This run uses the IHP SG13G2 PDK with a modified .lib file. The gates' delay, capacitance and power values were changed, so the results differ from those of the original IHP SG13G2. The other PDK files (.lef, .gds, wire RC) are unchanged.

$ cat src/rtl/vga_sync_monitor.sv
// vga_sync_monitor: VGA sync timing monitor, pixel extractor and lock FSM.
// Define FRAME_CHECKSUM_EN to enable the per-frame pixel checksum.
module vga_sync_monitor #(
  parameter int H_SYNC  = 96,
  parameter int H_BACK  = 48,
  parameter int H_ACT   = 640,
  parameter int H_TOTAL = 800,
  parameter int V_SYNC  = 2,
  parameter int V_BACK  = 33,
  parameter int V_ACT   = 480,
  parameter int V_TOTAL = 525
) (
  input  logic        clk,
  input  logic        rst,
  input  logic        pix_ce,
  input  logic        h_sync,
  input  logic        v_sync,
  input  logic        r_in,
  input  logic        g_in,
  input  logic        b_in,
  output logic        de,
  output logic [9:0]  x_pos,
  output logic [8:0]  y_pos,
  output logic        r_q,
  output logic        g_q,
  output logic        b_q,
  output logic        frame_start,
  output logic        locked,
  output logic        h_err,
  output logic        v_err,
  output logic [15:0] frame_sum,
  output logic        sum_valid
);

  localparam logic [9:0] CMAX = '1;
  localparam logic [9:0] H_LO = 10'(H_SYNC + H_BACK);
  localparam logic [9:0] H_HI = 10'(H_SYNC + H_BACK + H_ACT - 1);
  localparam logic [9:0] V_LO = 10'(V_SYNC + V_BACK);
  localparam logic [9:0] V_HI = 10'(V_SYNC + V_BACK + V_ACT - 1);
  localparam logic [9:0] H_END = 10'(H_TOTAL - 1);
  localparam logic [9:0] V_END = 10'(V_TOTAL - 1);
  localparam logic [9:0] H_SW = 10'(H_SYNC);
  localparam logic [9:0] V_SW = 10'(V_SYNC);

  typedef enum logic [1:0] {
    SEARCH,
    VERIFY,
    LOCKED
  } state_t;

  state_t st, st_nxt;

  logic       s_vld;
  logic       hs_s, vs_s;
  logic       hs_p, vs_p;
  logic [2:0] rgb_s;

  logic [9:0] h_cnt, v_cnt;
  logic [9:0] h_low, v_low;
  logic       h_seen;
  logic       armed;
  logic       bad, bad_nxt;

  logic       adv;
  logic       h_fall, v_fall;
  logic [9:0] h_inc, v_inc;
  logic [9:0] h_nxt, v_nxt;
  logic       h_sat, v_sat;
  logic       line_bad, frm_bad;
  logic       h_err_n, v_err_n;
  logic       de_n;

  // Input sample register plus one sample of sync history for edges.
  always_ff @(posedge clk) begin
    if (rst) begin
      s_vld <= 1'b0;
      hs_s  <= 1'b1;
      vs_s  <= 1'b1;
      hs_p  <= 1'b1;
      vs_p  <= 1'b1;
      rgb_s <= '0;
    end else if (pix_ce) begin
      s_vld <= 1'b1;
      hs_p  <= hs_s;
      vs_p  <= vs_s;
      hs_s  <= h_sync;
      vs_s  <= v_sync;
      rgb_s <= {r_in, g_in, b_in};
    end
  end

  // Next counter values and timing checks for the registered sample.
  always_comb begin
    adv    = pix_ce & s_vld;
    h_fall = hs_p & ~hs_s;
    v_fall = vs_p & ~vs_s;
    h_inc  = (h_cnt == CMAX) ? CMAX : h_cnt + 10'd1;
    v_inc  = (v_cnt == CMAX) ? CMAX : v_cnt + 10'd1;
    h_nxt  = h_fall ? '0 : h_inc;
    if (v_fall)
      v_nxt = '0;
    else if (h_fall)
      v_nxt = v_inc;
    else
      v_nxt = v_cnt;
    h_sat = ~h_fall & (h_cnt == CMAX - 10'd1);
    v_sat = ~v_fall & h_fall
          & (v_cnt == CMAX - 10'd1);
    line_bad = h_fall & h_seen & armed
             & ((h_cnt != H_END) | (h_low != H_SW));
    frm_bad = v_fall & armed
            & ((v_cnt != V_END) | (v_low != V_SW));
    h_err_n = line_bad | h_sat;
    v_err_n = frm_bad;
    de_n = (h_nxt >= H_LO) & (h_nxt <= H_HI)
         & (v_nxt >= V_LO) & (v_nxt <= V_HI);
  end

  // Position counters, sync-width counters and check arming.
  always_ff @(posedge clk) begin
    if (rst) begin
      h_cnt  <= '0;
      v_cnt  <= '0;
      h_low  <= '0;
      v_low  <= '0;
      h_seen <= 1'b0;
      armed  <= 1'b0;
    end else if (adv) begin
      h_cnt <= h_nxt;
      v_cnt <= v_nxt;
      if (h_fall)
        h_low <= 10'd1;
      else if (~hs_s && h_low != CMAX)
        h_low <= h_low + 10'd1;
      if (v_fall)
        v_low <= {9'd0, h_fall};
      else if (~vs_s && h_fall && v_low != CMAX)
        v_low <= v_low + 10'd1;
      if (h_sat)
        h_seen <= 1'b0;
      else if (h_fall)
        h_seen <= 1'b1;
      if (v_sat)
        armed <= 1'b0;
      else if (v_fall)
        armed <= 1'b1;
    end
  end

  // Lock FSM state and per-frame error flag registers.
  always_ff @(posedge clk) begin
    if (rst) begin
      st  <= SEARCH;
      bad <= 1'b0;
    end else if (adv) begin
      st  <= st_nxt;
      bad <= bad_nxt;
    end
  end

  // Lock FSM next state; sync loss overrides everything.
  always_comb begin
    st_nxt  = st;
    bad_nxt = bad;
    if (v_fall)
      bad_nxt = 1'b0;
    else if (h_err_n)
      bad_nxt = 1'b1;
    unique case (st)
      SEARCH: begin
        if (v_fall)
          st_nxt = VERIFY;
      end
      VERIFY: begin
        if (v_fall && !bad && !h_err_n && !v_err_n)
          st_nxt = LOCKED;
      end
      LOCKED: begin
        if (h_err_n || v_err_n)
          st_nxt = SEARCH;
      end
      default: st_nxt = SEARCH;
    endcase
    if (h_sat || v_sat)
      st_nxt = SEARCH;
  end

  assign locked = (st == LOCKED);

  // Registered pixel outputs and single-cycle event pulses.
  always_ff @(posedge clk) begin
    if (rst) begin
      de          <= 1'b0;
      x_pos       <= '0;
      y_pos       <= '0;
      r_q         <= 1'b0;
      g_q         <= 1'b0;
      b_q         <= 1'b0;
      frame_start <= 1'b0;
      h_err       <= 1'b0;
      v_err       <= 1'b0;
    end else begin
      frame_start <= 1'b0;
      h_err       <= 1'b0;
      v_err       <= 1'b0;
      if (adv) begin
        de          <= de_n;
        x_pos       <= de_n ? h_nxt - H_LO : '0;
        y_pos       <= de_n ? 9'(v_nxt - V_LO) : '0;
        r_q         <= de_n & rgb_s[2];
        g_q         <= de_n & rgb_s[1];
        b_q         <= de_n & rgb_s[0];
        frame_start <= v_fall;
        h_err       <= h_err_n;
        v_err       <= v_err_n;
      end
    end
  end

`ifdef FRAME_CHECKSUM_EN
  logic [15:0] acc;

  // Accumulate active pixel colours; publish at each frame start.
  always_ff @(posedge clk) begin
    if (rst) begin
      acc       <= '0;
      frame_sum <= '0;
      sum_valid <= 1'b0;
    end else begin
      sum_valid <= 1'b0;
      if (adv) begin
        if (v_fall) begin
          frame_sum <= acc;
          sum_valid <= 1'b1;
          acc <= de_n ? {13'd0, rgb_s} : '0;
        end else if (de_n) begin
          acc <= acc + {13'd0, rgb_s};
        end
      end
    end
  end
`else
  assign frame_sum = '0;
  assign sum_valid = 1'b0;
`endif

endmodule

$ cat config.mk
export PLATFORM = ihp-sg13g2
export DESIGN_NAME = vga_sync_monitor
export DESIGN_NICKNAME = d
export VERILOG_FILES = /design/src/rtl/vga_sync_monitor.sv
export SDC_FILE = /design/constraint.sdc
export NUM_CORES = 1
export LEC_CHECK = 0
export ABC_AREA = 1
export BUFFER_PORTS_ARGS = -buffer_cell sg13g2_buf_1
export CAP_MARGIN = 20
export CORE_ASPECT_RATIO = 1.1
export CORE_MARGIN = 25
export CORE_UTILIZATION = 50
export CTS_CLUSTER_SIZE = 4
export DETAILED_ROUTE_END_ITERATION = 16
export GPL_TIMING_DRIVEN = 0
export HOLD_SLACK_MARGIN = 0.1
export LIB_FILES = /design/modified/sg13g2_stdcell_typ_1p20V_25C.lib
export PLACE_DENSITY = 0.74
export SYNTH_ARGS = -nofsm -noshare
export SYNTH_HDL_FRONTEND = slang
export SYNTH_SLANG_ARGS = --single-unit
export TNS_END_PERCENT = 30
$ cat constraint.sdc
create_clock -name clk -period 2.95 [get_ports clk]
set_input_delay 0.295 -clock clk [delete_from_list [all_inputs] [get_ports clk]]
set_output_delay 0.295 -clock clk [all_outputs]
set_load 0.05 [all_outputs]
$ cat ihp-sg13g2_excerpts/config.mk
# Some lines of ihp-sg13g2/config.mk
# The design's config.mk overrides what is set with ?=.
export DONT_USE_CELLS += \
sg13g2_lgcp_1 \
sg13g2_sighold \
sg13g2_slgcp_1 \
sg13g2_dfrbp_2
export MIN_ROUTING_LAYER    ?= Metal2
export MAX_ROUTING_LAYER    ?= Metal5
$ cat ihp-sg13g2_excerpts/tech.lef
# Some lines of ihp-sg13g2/lef/sg13g2_tech.lef
LAYER Metal2
  TYPE ROUTING ;
  DIRECTION VERTICAL ;
  PITCH 0.48 ;
  WIDTH 0.20 ;
END Metal2
LAYER Metal3
  TYPE ROUTING ;
  DIRECTION HORIZONTAL ;
  PITCH 0.42 ;
  WIDTH 0.20 ;
END Metal3
LAYER Metal4
  TYPE ROUTING ;
  DIRECTION VERTICAL ;
  PITCH 0.48 ;
  WIDTH 0.20 ;
END Metal4
LAYER Metal5
  TYPE ROUTING ;
  DIRECTION HORIZONTAL ;
  PITCH 0.42 ;
  WIDTH 0.20 ;
END Metal5
# Some lines of ihp-sg13g2/lef/sg13g2_stdcell.lef
SITE CoreSite
  CLASS CORE ;
  SIZE 0.48 BY 3.78 ;
END CoreSite
$ cat ihp-sg13g2_excerpts/setRC.tcl
# Some lines of ihp-sg13g2/setRC.tcl
# Resistance in kohm and capacitance in pF, per um of wire. Final timing uses extracted values instead.
set_layer_rc -layer Metal2 -resistance 2.53519E-03 -capacitance 1.69121E-04
set_layer_rc -layer Metal3 -resistance 1.54329E-03 -capacitance 1.82832E-04
set_layer_rc -layer Metal4 -resistance 6.31424E-04 -capacitance 1.66454E-04
set_layer_rc -layer Metal5 -resistance 6.84051E-04 -capacitance 8.57431E-05
set_wire_rc -signal -resistance 2.07259E-03 -capacitance 1.73072E-04
set_wire_rc -clock -resistance 2.48603E-03 -capacitance 1.44812E-04
$ cat ihp-sg13g2_excerpts/modified/cells.lib
/* modified .lib: these are not the original PDK's values */
/* An excerpt, not the whole library; the values are the modified ones that the flow read. Cells:
   for some kinds of gate, the type with the most instances after synthesis of run 1. It also covers
   part of the worst setup path after layout of run 1. Delay tables are given for some arcs of that
   path, cut to the rows and columns near its slews and loads. The other tables are samples, cut to
   their first index points. Other cells, attributes and tables are omitted. */
/* /design/modified/sg13g2_stdcell_typ_1p20V_25C.lib (modified) */
library (sg13g2_stdcell_typ_1p20V_25C) {
  delay_model : table_lookup;
  capacitive_load_unit (1,pf);
  leakage_power_unit : "1pW";
  time_unit : "1ns";
  voltage_unit : "1V";
  nom_voltage : 1.2;
  power_lut_template (POWER_7x7ds1) {
    variable_1 : input_transition_time;
    variable_2 : total_output_net_capacitance;
  }
  lu_table_template (TIMING_DELAY_7x7ds1) {
    variable_1 : input_net_transition;
    variable_2 : total_output_net_capacitance;
  }
  power_lut_template (passive_POWER_7x1ds1) {
    variable_1 : input_transition_time;
  }
  cell (sg13g2_a21oi_1) {
    area : 9.072;
    cell_leakage_power : 160.268;
    pin (Y) {
      direction : "output";
      function : "!((A1*A2)+B1)";
      timing () {
        related_pin : "A1";
        timing_sense : negative_unate;
        timing_type : combinational;
        cell_fall (TIMING_DELAY_7x7ds1) {
          index_1 ("0.0966, 0.174");
          index_2 ("0.001, 0.0234, 0.039");
          values ( \
            "0.10844, 0.278533, 0.380608", \
            "0.137249, 0.336913, 0.444666" \
          );
        }
      }
      internal_power () {
        related_pin : "B1";
        rise_power (POWER_7x7ds1) {
          index_1 ("0.0186, 0.0966");
          index_2 ("0.001, 0.0234");
          values ( \
            "0.00264574, 0.00317362", \
            "0.00257561, 0.00288001" \
          );
        }
      }
    }
    pin (A1) {
      direction : "input";
      capacitance : 0.00319476;
    }
    pin (A2) {
      direction : "input";
      capacitance : 0.00323246;
    }
    pin (B1) {
      direction : "input";
      capacitance : 0.00305099;
    }
  }
  cell (sg13g2_and3_1) {
    area : 12.7008;
    cell_leakage_power : 189.194;
    pin (X) {
      direction : "output";
      function : "(A*B*C)";
      timing () {
        related_pin : "A";
        timing_sense : positive_unate;
        timing_type : combinational;
        cell_rise (TIMING_DELAY_7x7ds1) {
          index_1 ("0.0186, 0.0966");
          index_2 ("0.001, 0.0234");
          values ( \
            "0.120467, 0.221781", \
            "0.163078, 0.265076" \
          );
        }
      }
    }
    pin (A) {
      direction : "input";
      capacitance : 0.00289072;
    }
    pin (B) {
      direction : "input";
      capacitance : 0.00286643;
    }
    pin (C) {
      direction : "input";
      capacitance : 0.00287563;
    }
  }
  cell (sg13g2_buf_1) {
    area : 7.2576;
    cell_leakage_power : 216.221;
    pin (X) {
      direction : "output";
      function : "A";
    }
    pin (A) {
      direction : "input";
      capacitance : 0.00190125;
    }
  }
  cell (sg13g2_buf_8) {
    area : 23.5872;
    pin (X) {
      direction : "output";
      function : "A";
      timing () {
        related_pin : "A";
        timing_sense : positive_unate;
        timing_type : combinational;
        cell_rise (TIMING_DELAY_7x7ds1) {
          index_1 ("0.0966, 0.174, 0.3294");
          index_2 ("0.001, 0.1872");
          values ( \
            "0.174242, 0.311913", \
            "0.219993, 0.361316", \
            "0.28615, 0.435774" \
          );
        }
      }
    }
    pin (A) {
      direction : "input";
      capacitance : 0.00719526;
    }
  }
  cell (sg13g2_dfrbpq_1) {
    area : 48.9888;
    cell_leakage_power : 1169.08;
    pin (Q) {
      direction : "output";
      function : "IQ";
    }
    pin (CLK) {
      direction : "input";
      capacitance : 0.00243732;
      internal_power () {
        rise_power (passive_POWER_7x1ds1) {
          index_1 ("0.0186, 0.0966, 0.174");
          values ( \
            "0.0171225, 0.0165238, 0.0165647" \
          );
        }
      }
    }
    pin (D) {
      direction : "input";
      capacitance : 0.00124927;
    }
    pin (RESET_B) {
      direction : "input";
      capacitance : 0.00447626;
    }
    ff (IQ,IQN) {
      clear : "RESET_B'";
      clocked_on : "CLK";
      next_state : "D";
    }
  }
  cell (sg13g2_dfrbpq_2) {
    area : 50.8032;
    pin (Q) {
      direction : "output";
      function : "IQ";
      timing () {
        related_pin : "CLK";
        timing_sense : non_unate;
        timing_type : rising_edge;
        cell_rise (TIMING_DELAY_7x7ds1) {
          index_1 ("0.0186, 0.0966");
          index_2 ("0.001, 0.0468");
          values ( \
            "0.20265, 0.289486", \
            "0.248084, 0.33491" \
          );
        }
      }
    }
    pin (CLK) {
      direction : "input";
      capacitance : 0.00244557;
    }
    pin (D) {
      direction : "input";
      capacitance : 0.00125249;
    }
    pin (RESET_B) {
      direction : "input";
      capacitance : 0.00451503;
    }
    ff (IQ,IQN) {
      clear : "RESET_B'";
      clocked_on : "CLK";
      next_state : "D";
    }
  }
  cell (sg13g2_inv_1) {
    area : 5.4432;
    cell_leakage_power : 134.827;
    pin (Y) {
      direction : "output";
      function : "!(A)";
    }
    pin (A) {
      direction : "input";
      capacitance : 0.00255203;
    }
  }
  cell (sg13g2_inv_4) {
    area : 10.8864;
    pin (Y) {
      direction : "output";
      function : "!(A)";
      timing () {
        related_pin : "A";
        timing_sense : negative_unate;
        timing_type : combinational;
        cell_fall (TIMING_DELAY_7x7ds1) {
          index_1 ("0.0186, 0.0966, 0.174");
          index_2 ("0.001, 0.0936");
          values ( \
            "0.0185416, 0.0822103", \
            "0.0364575, 0.134152", \
            "0.0455246, 0.172855" \
          );
        }
      }
    }
    pin (A) {
      direction : "input";
      capacitance : 0.00998678;
    }
  }
  cell (sg13g2_nand2_1) {
    area : 7.2576;
    cell_leakage_power : 96.6823;
    pin (Y) {
      direction : "output";
      function : "!(A*B)";
      internal_power () {
        related_pin : "B";
        rise_power (POWER_7x7ds1) {
          index_1 ("0.0186, 0.0966");
          index_2 ("0.001, 0.0234");
          values ( \
            "0.00230178, 0.00247588", \
            "0.00212177, 0.00231524" \
          );
        }
      }
    }
    pin (A) {
      direction : "input";
      capacitance : 0.00251076;
    }
    pin (B) {
      direction : "input";
      capacitance : 0.00259096;
    }
  }
  cell (sg13g2_nand3_1) {
    area : 9.072;
    pin (Y) {
      direction : "output";
      function : "!(A*B*C)";
      timing () {
        related_pin : "A";
        timing_sense : negative_unate;
        timing_type : combinational;
        cell_fall (TIMING_DELAY_7x7ds1) {
          index_1 ("0.0966, 0.174, 0.3294");
          index_2 ("0.001, 0.0234, 0.039");
          values ( \
            "0.112461, 0.351671, 0.503292", \
            "0.138726, 0.408773, 0.563394", \
            "0.175197, 0.504155, 0.674121" \
          );
        }
      }
    }
    pin (A) {
      direction : "input";
      capacitance : 0.0025054;
    }
    pin (B) {
      direction : "input";
      capacitance : 0.00261826;
    }
    pin (C) {
      direction : "input";
      capacitance : 0.00259188;
    }
  }
  cell (sg13g2_nor2_1) {
    area : 7.2576;
    cell_leakage_power : 101.996;
    pin (Y) {
      direction : "output";
      function : "!(A+B)";
    }
    pin (A) {
      direction : "input";
      capacitance : 0.00334475;
    }
    pin (B) {
      direction : "input";
      capacitance : 0.00321097;
    }
  }
  cell (sg13g2_nor2_2) {
    area : 10.8864;
    pin (Y) {
      direction : "output";
      function : "!(A+B)";
      timing () {
        related_pin : "A";
        timing_sense : negative_unate;
        timing_type : combinational;
        cell_rise (TIMING_DELAY_7x7ds1) {
          index_1 ("0.0186, 0.0966, 0.174");
          index_2 ("0.001, 0.0234");
          values ( \
            "0.0646071, 0.174173", \
            "0.102874, 0.224513", \
            "0.122328, 0.263597" \
          );
        }
      }
    }
    pin (A) {
      direction : "input";
      capacitance : 0.00638365;
    }
    pin (B) {
      direction : "input";
      capacitance : 0.00616475;
    }
  }
  cell (sg13g2_o21ai_1) {
    area : 9.072;
    cell_leakage_power : 248.214;
    pin (Y) {
      direction : "output";
      function : "!((A1+A2)*B1)";
      timing () {
        related_pin : "A1";
        timing_sense : negative_unate;
        timing_type : combinational;
        cell_rise (TIMING_DELAY_7x7ds1) {
          index_1 ("0.0186, 0.0966");
          index_2 ("0.001, 0.0234");
          values ( \
            "0.118309, 0.39582", \
            "0.168766, 0.453177" \
          );
        }
      }
    }
    pin (A1) {
      direction : "input";
      capacitance : 0.00397843;
    }
    pin (A2) {
      direction : "input";
      capacitance : 0.00394191;
    }
    pin (B1) {
      direction : "input";
      capacitance : 0.00378736;
    }
  }
  cell (sg13g2_tiehi) {
    area : 7.2576;
    cell_leakage_power : 96.3897;
    pin (L_HI) {
      direction : "output";
      function : "1";
    }
  }
  cell (sg13g2_xnor2_1) {
    area : 14.5152;
    cell_leakage_power : 334.999;
    pin (Y) {
      direction : "output";
      function : "!(A^B)";
      timing () {
        related_pin : "A";
        timing_sense : non_unate;
        timing_type : combinational;
        cell_rise (TIMING_DELAY_7x7ds1) {
          index_1 ("0.0186, 0.0966");
          index_2 ("0.001, 0.0234");
          values ( \
            "0.0734347, 0.25166", \
            "0.110616, 0.295087" \
          );
        }
      }
    }
    pin (A) {
      direction : "input";
      capacitance : 0.00680237;
    }
    pin (B) {
      direction : "input";
      capacitance : 0.00615686;
    }
  }
}
# results with the modified .lib
The excerpt's cells in the synthesized netlist of run 1
- instances and area (cell type ; count ; area of all instances (um^2)):
    nand2_1 ; 89 ; 645.9
    dfrbpq_1 ; 79 ; 3870.1
    inv_1 ; 72 ; 391.9
    a21oi_1 ; 70 ; 635.0
    o21ai_1 ; 38 ; 344.7
    nor2_1 ; 37 ; 268.5
    nand3_1 ; 35 ; 317.5
    buf_1 ; 32 ; 232.2
    xnor2_1 ; 8 ; 116.1
    nor2_2 ; 7 ; 76.2
    buf_8 ; 5 ; 117.9
    and3_1 ; 4 ; 50.8
    inv_4 ; 2 ; 21.8
    tiehi ; 1 ; 7.3
    other types (16) ; 107 ; 1135.8
    all cells ; 586 ; 8231.9

Cell delays on the worst setup path of the routed design of run 1
With extracted wires. A load is pins plus wire; the timer also models wire resistance, so a delay can differ from the table's value at that load.
- kind: register -> register
- clock arrival at the launching flip-flop: 0.6371 ns
- arcs (cell type ; pins ; transitions ; input wire delay (ns) ; slew at the input (ns) ; output load (pF) ; arc delay (ns)):
    dfrbpq_2 ; CLK -> Q ; rise -> rise ; 0.0000 ; 0.0720 ; 0.0140 ; 0.2583
    inv_4 ; A -> Y ; rise -> fall ; 0.0001 ; 0.0505 ; 0.0114 ; 0.0346
    nor2_2 ; A -> Y ; fall -> rise ; 0.0001 ; 0.0226 ; 0.0194 ; 0.1568
    buf_8 ; A -> X ; rise -> rise ; 0.0003 ; 0.1617 ; 0.0143 ; 0.2228
    nand2_2 ; A -> Y ; rise -> fall ; 0.0002 ; 0.0514 ; 0.0101 ; 0.0945
    nor2_2 ; B -> Y ; fall -> rise ; 0.0001 ; 0.0857 ; 0.0393 ; 0.2882
    nand3_1 ; A -> Y ; rise -> fall ; 0.0003 ; 0.3047 ; 0.0055 ; 0.2334
    nand2_2 ; A -> Y ; fall -> rise ; 0.0000 ; 0.1863 ; 0.0119 ; 0.1245
    nand4_1 ; C -> Y ; rise -> fall ; 0.0002 ; 0.0989 ; 0.0127 ; 0.3246
    buf_2 ; A -> X ; fall -> fall ; 0.0001 ; 0.2765 ; 0.0084 ; 0.2871
    nand2_2 ; A -> Y ; fall -> rise ; 0.0001 ; 0.0674 ; 0.0063 ; 0.0671
    nand4_1 ; A -> Y ; rise -> fall ; 0.0000 ; 0.0692 ; 0.0041 ; 0.1610
    nor2b_1 ; A -> Y ; fall -> rise ; 0.0000 ; 0.1418 ; 0.0089 ; 0.1982
    nor2_2 ; A -> Y ; rise -> fall ; 0.0001 ; 0.1740 ; 0.0128 ; 0.1522
    buf_8 ; A -> X ; fall -> fall ; 0.0002 ; 0.0967 ; 0.0324 ; 0.2072
    buf_16 ; A -> X ; fall -> fall ; 0.0006 ; 0.0546 ; 0.0253 ; 0.1573
    buf_16 ; A -> X ; fall -> fall ; 0.0005 ; 0.0406 ; 0.0314 ; 0.1469
    nand4_1 ; B -> Y ; fall -> rise ; 0.0004 ; 0.0417 ; 0.0069 ; 0.0931
    a21oi_1 ; A1 -> Y ; rise -> fall ; 0.0001 ; 0.1180 ; 0.0023 ; 0.1269
- arrival: 3.9752 ns
- required time: 3.4170 ns
- setup slack: -0.5582 ns

# results with the modified .lib
==> results by group, run 1 <==
Global routing
  – Largest net degree at the start of global routing: 17
  – Vias in the first global route: 4199
  – All-Layer GR Usage: 7.53%
  – First-pass GRT wire length: 27100 um
  – Initial antenna violation count: 0
  – Total grt overflow: 0

Detailed routing
  – Iter 0 DRT Violations: 280
  – Vias per cell: 5.55
  – Antenna viol nets, final: 0
  – Drc violations: 0
  – Drt pass-1 iters: 4
  – DRT Wirelength: 17300 um
  – WL/cell: 22.0 um
  – Detailed-route via count: 4367

Critical path
  – Crit-path max FO: 8
  – Critical path required time: 3420 ps
  – WS Path Type: reg2reg
  – Arrival time worst endpoint: roughly 4000 ps
  – Crit start category: flop
  – CP endpoint kind: flop

Timing
  – Hold_ws: 258 ps
  – Final Hold Fails: 0
  – RSZ-0062 raised after global routing: true
  – Final period utilization: 119%
  – Setup-failing EPs final: 23
  – Worst Max-Slew Pin Slew: a little over 500 ps
  – Fin. max-slew vios: 0
  – Max-fanout violation count: 1
  – PnR worst setup slack: -558 ps
  – Slew margin rel.: 79.3%
  – FMAX: 0.285 GHz
  – Period minus WS final: between 3000 and 4000 ps
  – Worst Clk Skew: 5.62 ps

Cells and area
  – Fraction of layout cells with a size suffix above 1: 12.3%
  – Nets@finish: ~800
  – Post-route cell area: 0.0103 mm2
  – Finished Core Util: 63.8%
  – Fin cells: 787
  – Layout area overhead: 24.5%
  – # diodes: 0

CTS
  – CTS max path bufs: 2
  – Root Driver: buf_4
  – CTS tree: built
  – Clock transition at path regs: 70 ps
  – Clk Latency, worst-skew pair: about 640 ps
  – H-tree levels: 4
  – Clock sinks: 79
  – Number of CTS-inserted buffers: 17

Yosys
  – Cells after Synth: 586
  – Syn avg cell area: ~14 um2
  – List of most frequent post-synthesis cells: nand2_1 (89), dfrbpq_1 (79), inv_1 (72), a21oi_1 (70), o21ai_1 (38)
  – Most common cell in the netlist: nand2_1
  – Top-area cell type share of the netlist area: a little under half
  – Post-synth top flop: dfrbpq_1
  – Top cells by area, synth: dfrbpq_1 (47%), nand2_1 (7.8%), a21oi_1 (7.7%)
  – Library cells used by synthesis: 30
  – Yosys warns: 1
  – Synth Cell Area: 0.00823 mm2
  – Synthesized flop and latch total: 79
  – Largest area contributor in the netlist: dfrbpq_1
  – Sequential share of the synthesized area: 47.0%

Floorplan
  – Die width: between 150 and 200 um
  – Core ar.: 0.0161 mm2
  – Num rows: 35
  – Starting Density: 51.2%
  – Tapcells: 0
  – Die Span Y: about 180 um
  – IO Count: 52
  – Die area: 0.0318 mm2

Job
  – MaxCap Viol Count: 0

Place
  – Post-DP HPWL: 13500 um
  – I/O Buffers: 32
  – Placed Area: 0.00930 mm2
  – Gpl congestion: 0.514
  – Pre-CTS setup slack: -1670 ps
  – DP Cell Count: 733

Pwr
  – Power per cell area: 312 mW/mm2
  – Pleak: 711 nW
  – VDD IR max: approximately 4.3 mV

Worst hold path
  – Worst hold path class: in2reg

Status
  – Violated checks: fanout limit, setup timing
  – Status: complete, but fails checks
[placed cells by master, fill, tap and decap left out, types with 6 or more instances in the layout]
master / Yosys / routed
nor2_1: 37 / 29
nand2_2: 14 / 24
buf_8: 5 / 25
nand4_1: 27 / 27
nand3_1: 35 / 35
nand2b_1: 21 / 21
nor3_1: 7 / 7
inv_1: 72 / 70
o21ai_1: 38 / 38
tielo: 1 / 17
nor2_2: 7 / 15
buf_4: 5 / 6
dfrbpq_1: 79 / 77
buf_2: 5 / 10
tiehi: 1 / 79
xnor2_1: 8 / 8
nand2_1: 89 / 79
nor4_1: 6 / 6
a21oi_1: 70 / 67
buf_1: 32 / 105
[logic make-up after synthesis]
kind of cell	count (synthesis)	share of synthesized area [%]
and+or+nand+nor	255	26.8
buffers and inverters	123	10.9
AOI/OAI and AO/OA	117	13.4
DFF	79	47.0
xor gates and xnor gates	10	1.76
other	2	0.176
[state kept, by name, summed over array words and instances, names as in the netlist]
| signal | cells |
|---|---|
| h_cnt | 10 |
| h_low | 10 |
| v_cnt | 10 |
| v_low | 10 |
| x_pos | 10 |
| y_pos | 9 |
| rgb_s | 3 |
| st | 2 |
| armed | 1 |
| b_q | 1 |
| bad | 1 |
| de | 1 |
| frame_start | 1 |
| g_q | 1 |
| h_err | 1 |
| h_seen | 1 |
| hs_p | 1 |
| hs_s | 1 |
| r_q | 1 |
| s_vld | 1 |
| v_err | 1 |
| vs_p | 1 |
| vs_s | 1 |
[critical path, cell delays in order (launching register included)]
cell and delay, ps:
dfrbpq_2 260, inv_4 30, nor2_2 160, buf_8 220
nand2_2 90, nor2_2 290, nand3_1 230, nand2_2 120
nand4_1 320, buf_2 290, nand2_2 70, nand4_1 160
nor2b_1 200, nor2_2 150, buf_8 210, buf_16 160
buf_16 150, nand4_1 90, a21oi_1 130
[layout make-up]
cell class | count | area [um2]
Multi-Input combinational cell | 382 | 3540
Fill cell | 846 | 5820
Clock inverter | 1 | 5.44
Buffer | 46 | 475
Sequential cell | 79 | 3870
Clock buffer | 17 | 392
Timing Repair Buffer | 90 | 835
Inverter | 76 | 437
Tie cell | 96 | 697
[report_power, final]
group / total (mW) / internal [mW] / switching [mW]
Sequential: 2.26 / 2.25 / 0.00920
Clock: 0.707 / 0.455 / 0.252
Combinational: 0.237 / 0.0998 / 0.137
[path summary, 6_finish.rpt]
check	startpoint	to	slack [ps]	cells after the start
max reg2reg	hs_p$_SDFFE_PP1P_	g_q$_SDFFE_PP0P_	-560	18
max	hs_p$_SDFFE_PP1P_	g_q$_SDFFE_PP0P_	-560	18
min	pix_ce	hs_p$_SDFFE_PP1P_	260	3
min reg2reg	bad$_SDFFE_PP0P_	bad$_SDFFE_PP0P_	410	2
[metrics by stage]
stage	power [mW]	setup TNS, ps
floorplan	2.44	0
global placement	2.47	-8360
detailed placement	2.49	-31010
CTS	3.21	-10620
global route	3.28	-18180
finish	3.20	-11200
[timing repair]
item                                    CTS  global route
cloned                                    0             0
hold endpoints to repair                  5             0
resized for setup                        35            16
pin swaps                                19            13
setup buffers                            28             7
endpoints found under the setup margin   35            45
hold buffers                              5             0
[per-layer routing]
| metal | routed length, um | global-route usage [%] | share of wire [%] | up-vias |
|---|---|---|---|---|
| Metal5 | 0 | 0 | 0 | - |
| Metal4 | 1080 | 0.480 | 6.2 | 0 |
| Metal3 | 6620 | 10.3 | 38 | 170 |
| Metal2 | 9580 | 20.5 | 55 | 1913 |
| Metal1 | - | - | - | 2284 |
Note: power is estimated with default switching activity, not from simulation.
==> inputs of run 2 (changes only) <==
--- a/config.mk
+++ b/config.mk
@@ -16,6 +16,7 @@
 export GPL_TIMING_DRIVEN = 0
 export HOLD_SLACK_MARGIN = 0.1
 export LIB_FILES = /design/modified/sg13g2_stdcell_typ_1p20V_25C.lib
+export MAX_ROUTING_LAYER = Metal4
 export PLACE_DENSITY = 0.74
 export SYNTH_ARGS = -nofsm -noshare
 export SYNTH_HDL_FRONTEND = slang
# results with the modified .lib
==> run 2 against run 1 <==
Against the previous run: the run still ends with fanout limit, setup timing unresolved; design area unchanged; die area unchanged; setup slack worse by 29 ps; largest power group unchanged; clock power about the same; largest cell class unchanged; critical path type unchanged; via count down 0.98%; power about the same; register-to-register slack worse by 30 ps; non-clock buffer count unchanged.
==> results by group, run 2 (synthesis results as in run 1) <==
Status
  – Status: complete, but fails checks
  – Violated checks: fanout limit, setup timing

Detailed routing
  – DRT Wirelength: 17300 um (about the same)
  – Drt pass-1 iters: 4 (unchanged)
  – WL/cell: 21.9 um (about the same)
  – Iter 0 DRT Violations: 253 (-9.6%)
  – Vias per cell: 5.49 (-0.98%)
  – Detailed-route via count: 4324 (-0.98%)
  – Antenna viol nets, final: 0 (unchanged)
  – Drc violations: 0 (unchanged)

Critical path
  – Cell breakdown of the critical path: inv_4 > nor2_2 > buf_8 > nand2_2 > nor2_2 > nand3_1 > nand2_2 > nand4_1 > buf_2 > nand2_2 > nand4_1 > nor2b_1 > nor2_2 > buf_8 > buf_16 > buf_16 > nand4_1 > a21oi_1
  – WS Path Type: reg2reg
  – Slowest-stage cell, CP: nand4_1
  – Critical path buffers and inverters: 6 (unchanged)
  – Critical path required time: 3420 ps (about the same)
  – Crit start category: flop
  – Arrival time worst endpoint: 4010 ps (+30 ps)
  – Worst path top cell family by delay: simple AND/OR/NAND/NOR gates
  – CP endpoint kind: flop
  – Crit-path max FO: 8 (unchanged)
  – Largest stage delay on the critical path: 330 ps (about the same)

Floorplan
  – IO Count: 52 (unchanged)
  – Die width: 172 um (unchanged)
  – Core ar.: 0.0161 mm2 (unchanged)
  – Die area: 0.0318 mm2 (unchanged)
  – Starting Density: 51.2% (unchanged)
  – Num rows: 35 (unchanged)
  – Tapcells: 0 (unchanged)
  – Die Span Y: 185 um (unchanged)

Cells and area
  – Fraction of layout cells with a size suffix above 1: 12.3% (unchanged)
  – Most frequent cells in the layout: buf_1 (105), nand2_1 (79), tiehi (79)
  – Nets@finish: 796 (unchanged)
  – # diodes: 0 (unchanged)
  – Layout area overhead: 24.5% (unchanged)
  – Most common cell after layout, fill and taps aside: buf_1
  – Fillers: 846 (unchanged)
  – Post-route cell area: 0.0103 mm2 (unchanged)
  – Finished Core Util: 63.8% (unchanged)

Pwr
  – Pleak: 711 nW (unchanged)
  – VDD IR max: 4.31 mV (about the same)
  – Design Power: 3.21 mW (about the same)
  – Power per cell area: 313 mW/mm2 (about the same)

CTS
  – Clock sinks: 79 (unchanged)
  – CTS max path bufs: 2 (unchanged)
  – Clock transition at path regs: 70 ps (about the same)
  – Number of CTS-inserted buffers: 17 (unchanged)
  – Clk Latency, worst-skew pair: 640 ps (about the same)
  – CTS tree: built
  – Root Driver: buf_4
  – H-tree levels: 4 (unchanged)

Timing
  – Worst Clk Skew: 6.36 ps (+0.739 ps)
  – Worst Max-Slew Pin Slew: 536 ps (+17.7 ps)
  – FMAX: 0.283 GHz (-0.81%)
  – Slew margin rel.: 78.6% (-0.70 points)
  – Max-fanout violation count: 1 (unchanged)
  – RSZ-0062 raised after global routing: true
  – Period minus WS final: 3540 ps (+28.7 ps)
  – Final period utilization: 120% (+0.97 points)
  – Final Hold Fails: 0 (unchanged)
  – PnR worst setup slack: -587 ps (-28.7 ps)
  – Fin. max-slew vios: 0 (unchanged)
  – Hold_ws: 260 ps (+2.38 ps)
  – Setup-failing EPs final: 23 (unchanged)

Global routing
  – Initial antenna violation count: 0 (unchanged)
  – Vias in the first global route: 4229 (+0.71%)
  – Total grt overflow: 0 (unchanged)
  – First-pass GRT wire length: 27200 um (+0.35%)
  – All-Layer GR Usage: 10.4% (+2.9 points)
  – Largest net degree at the start of global routing: 17 (unchanged)

Job
  – MaxCap Viol Count: 0 (unchanged)

Place
  – Post-DP HPWL: 13500 um (unchanged)
  – I/O Buffers: 32 (unchanged)
  – Placed Area: 0.00930 mm2 (unchanged)
  – Pre-CTS setup slack: -1670 ps (unchanged)
  – Gpl congestion: 0.641 (+25%)

Worst hold path
  – Worst hold path class: in2reg
-- run 2: area by class of cell --
cell class,count,area (um2),area share [%]
Clock buffer,17,392,3.82
Sequential cell,79,3870,37.8
Tie cell,96,697,6.80
Multi-Input combinational cell,382,3540,34.5
Timing Repair Buffer,90,835,8.14
Buffer,46,475,4.64
Inverter,76,437,4.27
Clock inverter,1,5.44,0.0531
-- run 2: timing repair --
action,CTS,global route
setup buffers,28,7
gates resized for setup,35,16
endpoints found under the hold margin,5,0
cloned,0,0
endpoints found under the setup margin,35,45
hold buffers,5,0
pin swaps,19,14
-- run 2: routing by layer --
metal | wire [um] | vias to the layer above | GRT usage, % | share of wire (%)
Metal5 | 0 | - | - | 0
Metal4 | 1020 | 0 | 0.452 | 5.9
Metal3 | 6530 | 159 | 10.3 | 38
Metal2 | 9710 | 1886 | 20.6 | 56
Metal1 | - | 2279 | - | -
-- run 2: worst paths after layout --
path / startpoint / end / slack [ps] / depth (start not counted)
setup / recovery: hs_p$_SDFFE_PP1P_ / y_pos[8]$_SDFFE_PP0P_ / -590 / 18
hold / removal: pix_ce / hs_p$_SDFFE_PP1P_ / 260 / 3
setup reg to reg: hs_p$_SDFFE_PP1P_ / y_pos[8]$_SDFFE_PP0P_ / -590 / 18
hold reg to reg: bad$_SDFFE_PP0P_ / bad$_SDFFE_PP0P_ / 420 / 2
-- run 2: power breakdown --
part	internal, mW	switching [mW]	total (mW)
combinational	0.0998	0.137	0.237
clock	0.455	0.254	0.709
sequential	2.25	0.00920	2.26
-- run 2: worst min-delay path: stages --
cell	delay, ps
buf_1	270
a21oi_1	190
o21ai_1	100
-- run 2: stage by stage --
step / std cells / TNS [ps]
CTS: 783 / -10620
floorplan: 680 / 0
global placement: 712 / -8360
global route: 787 / -18170
detailed placement: 733 / -31010
finish: 787 / -11810
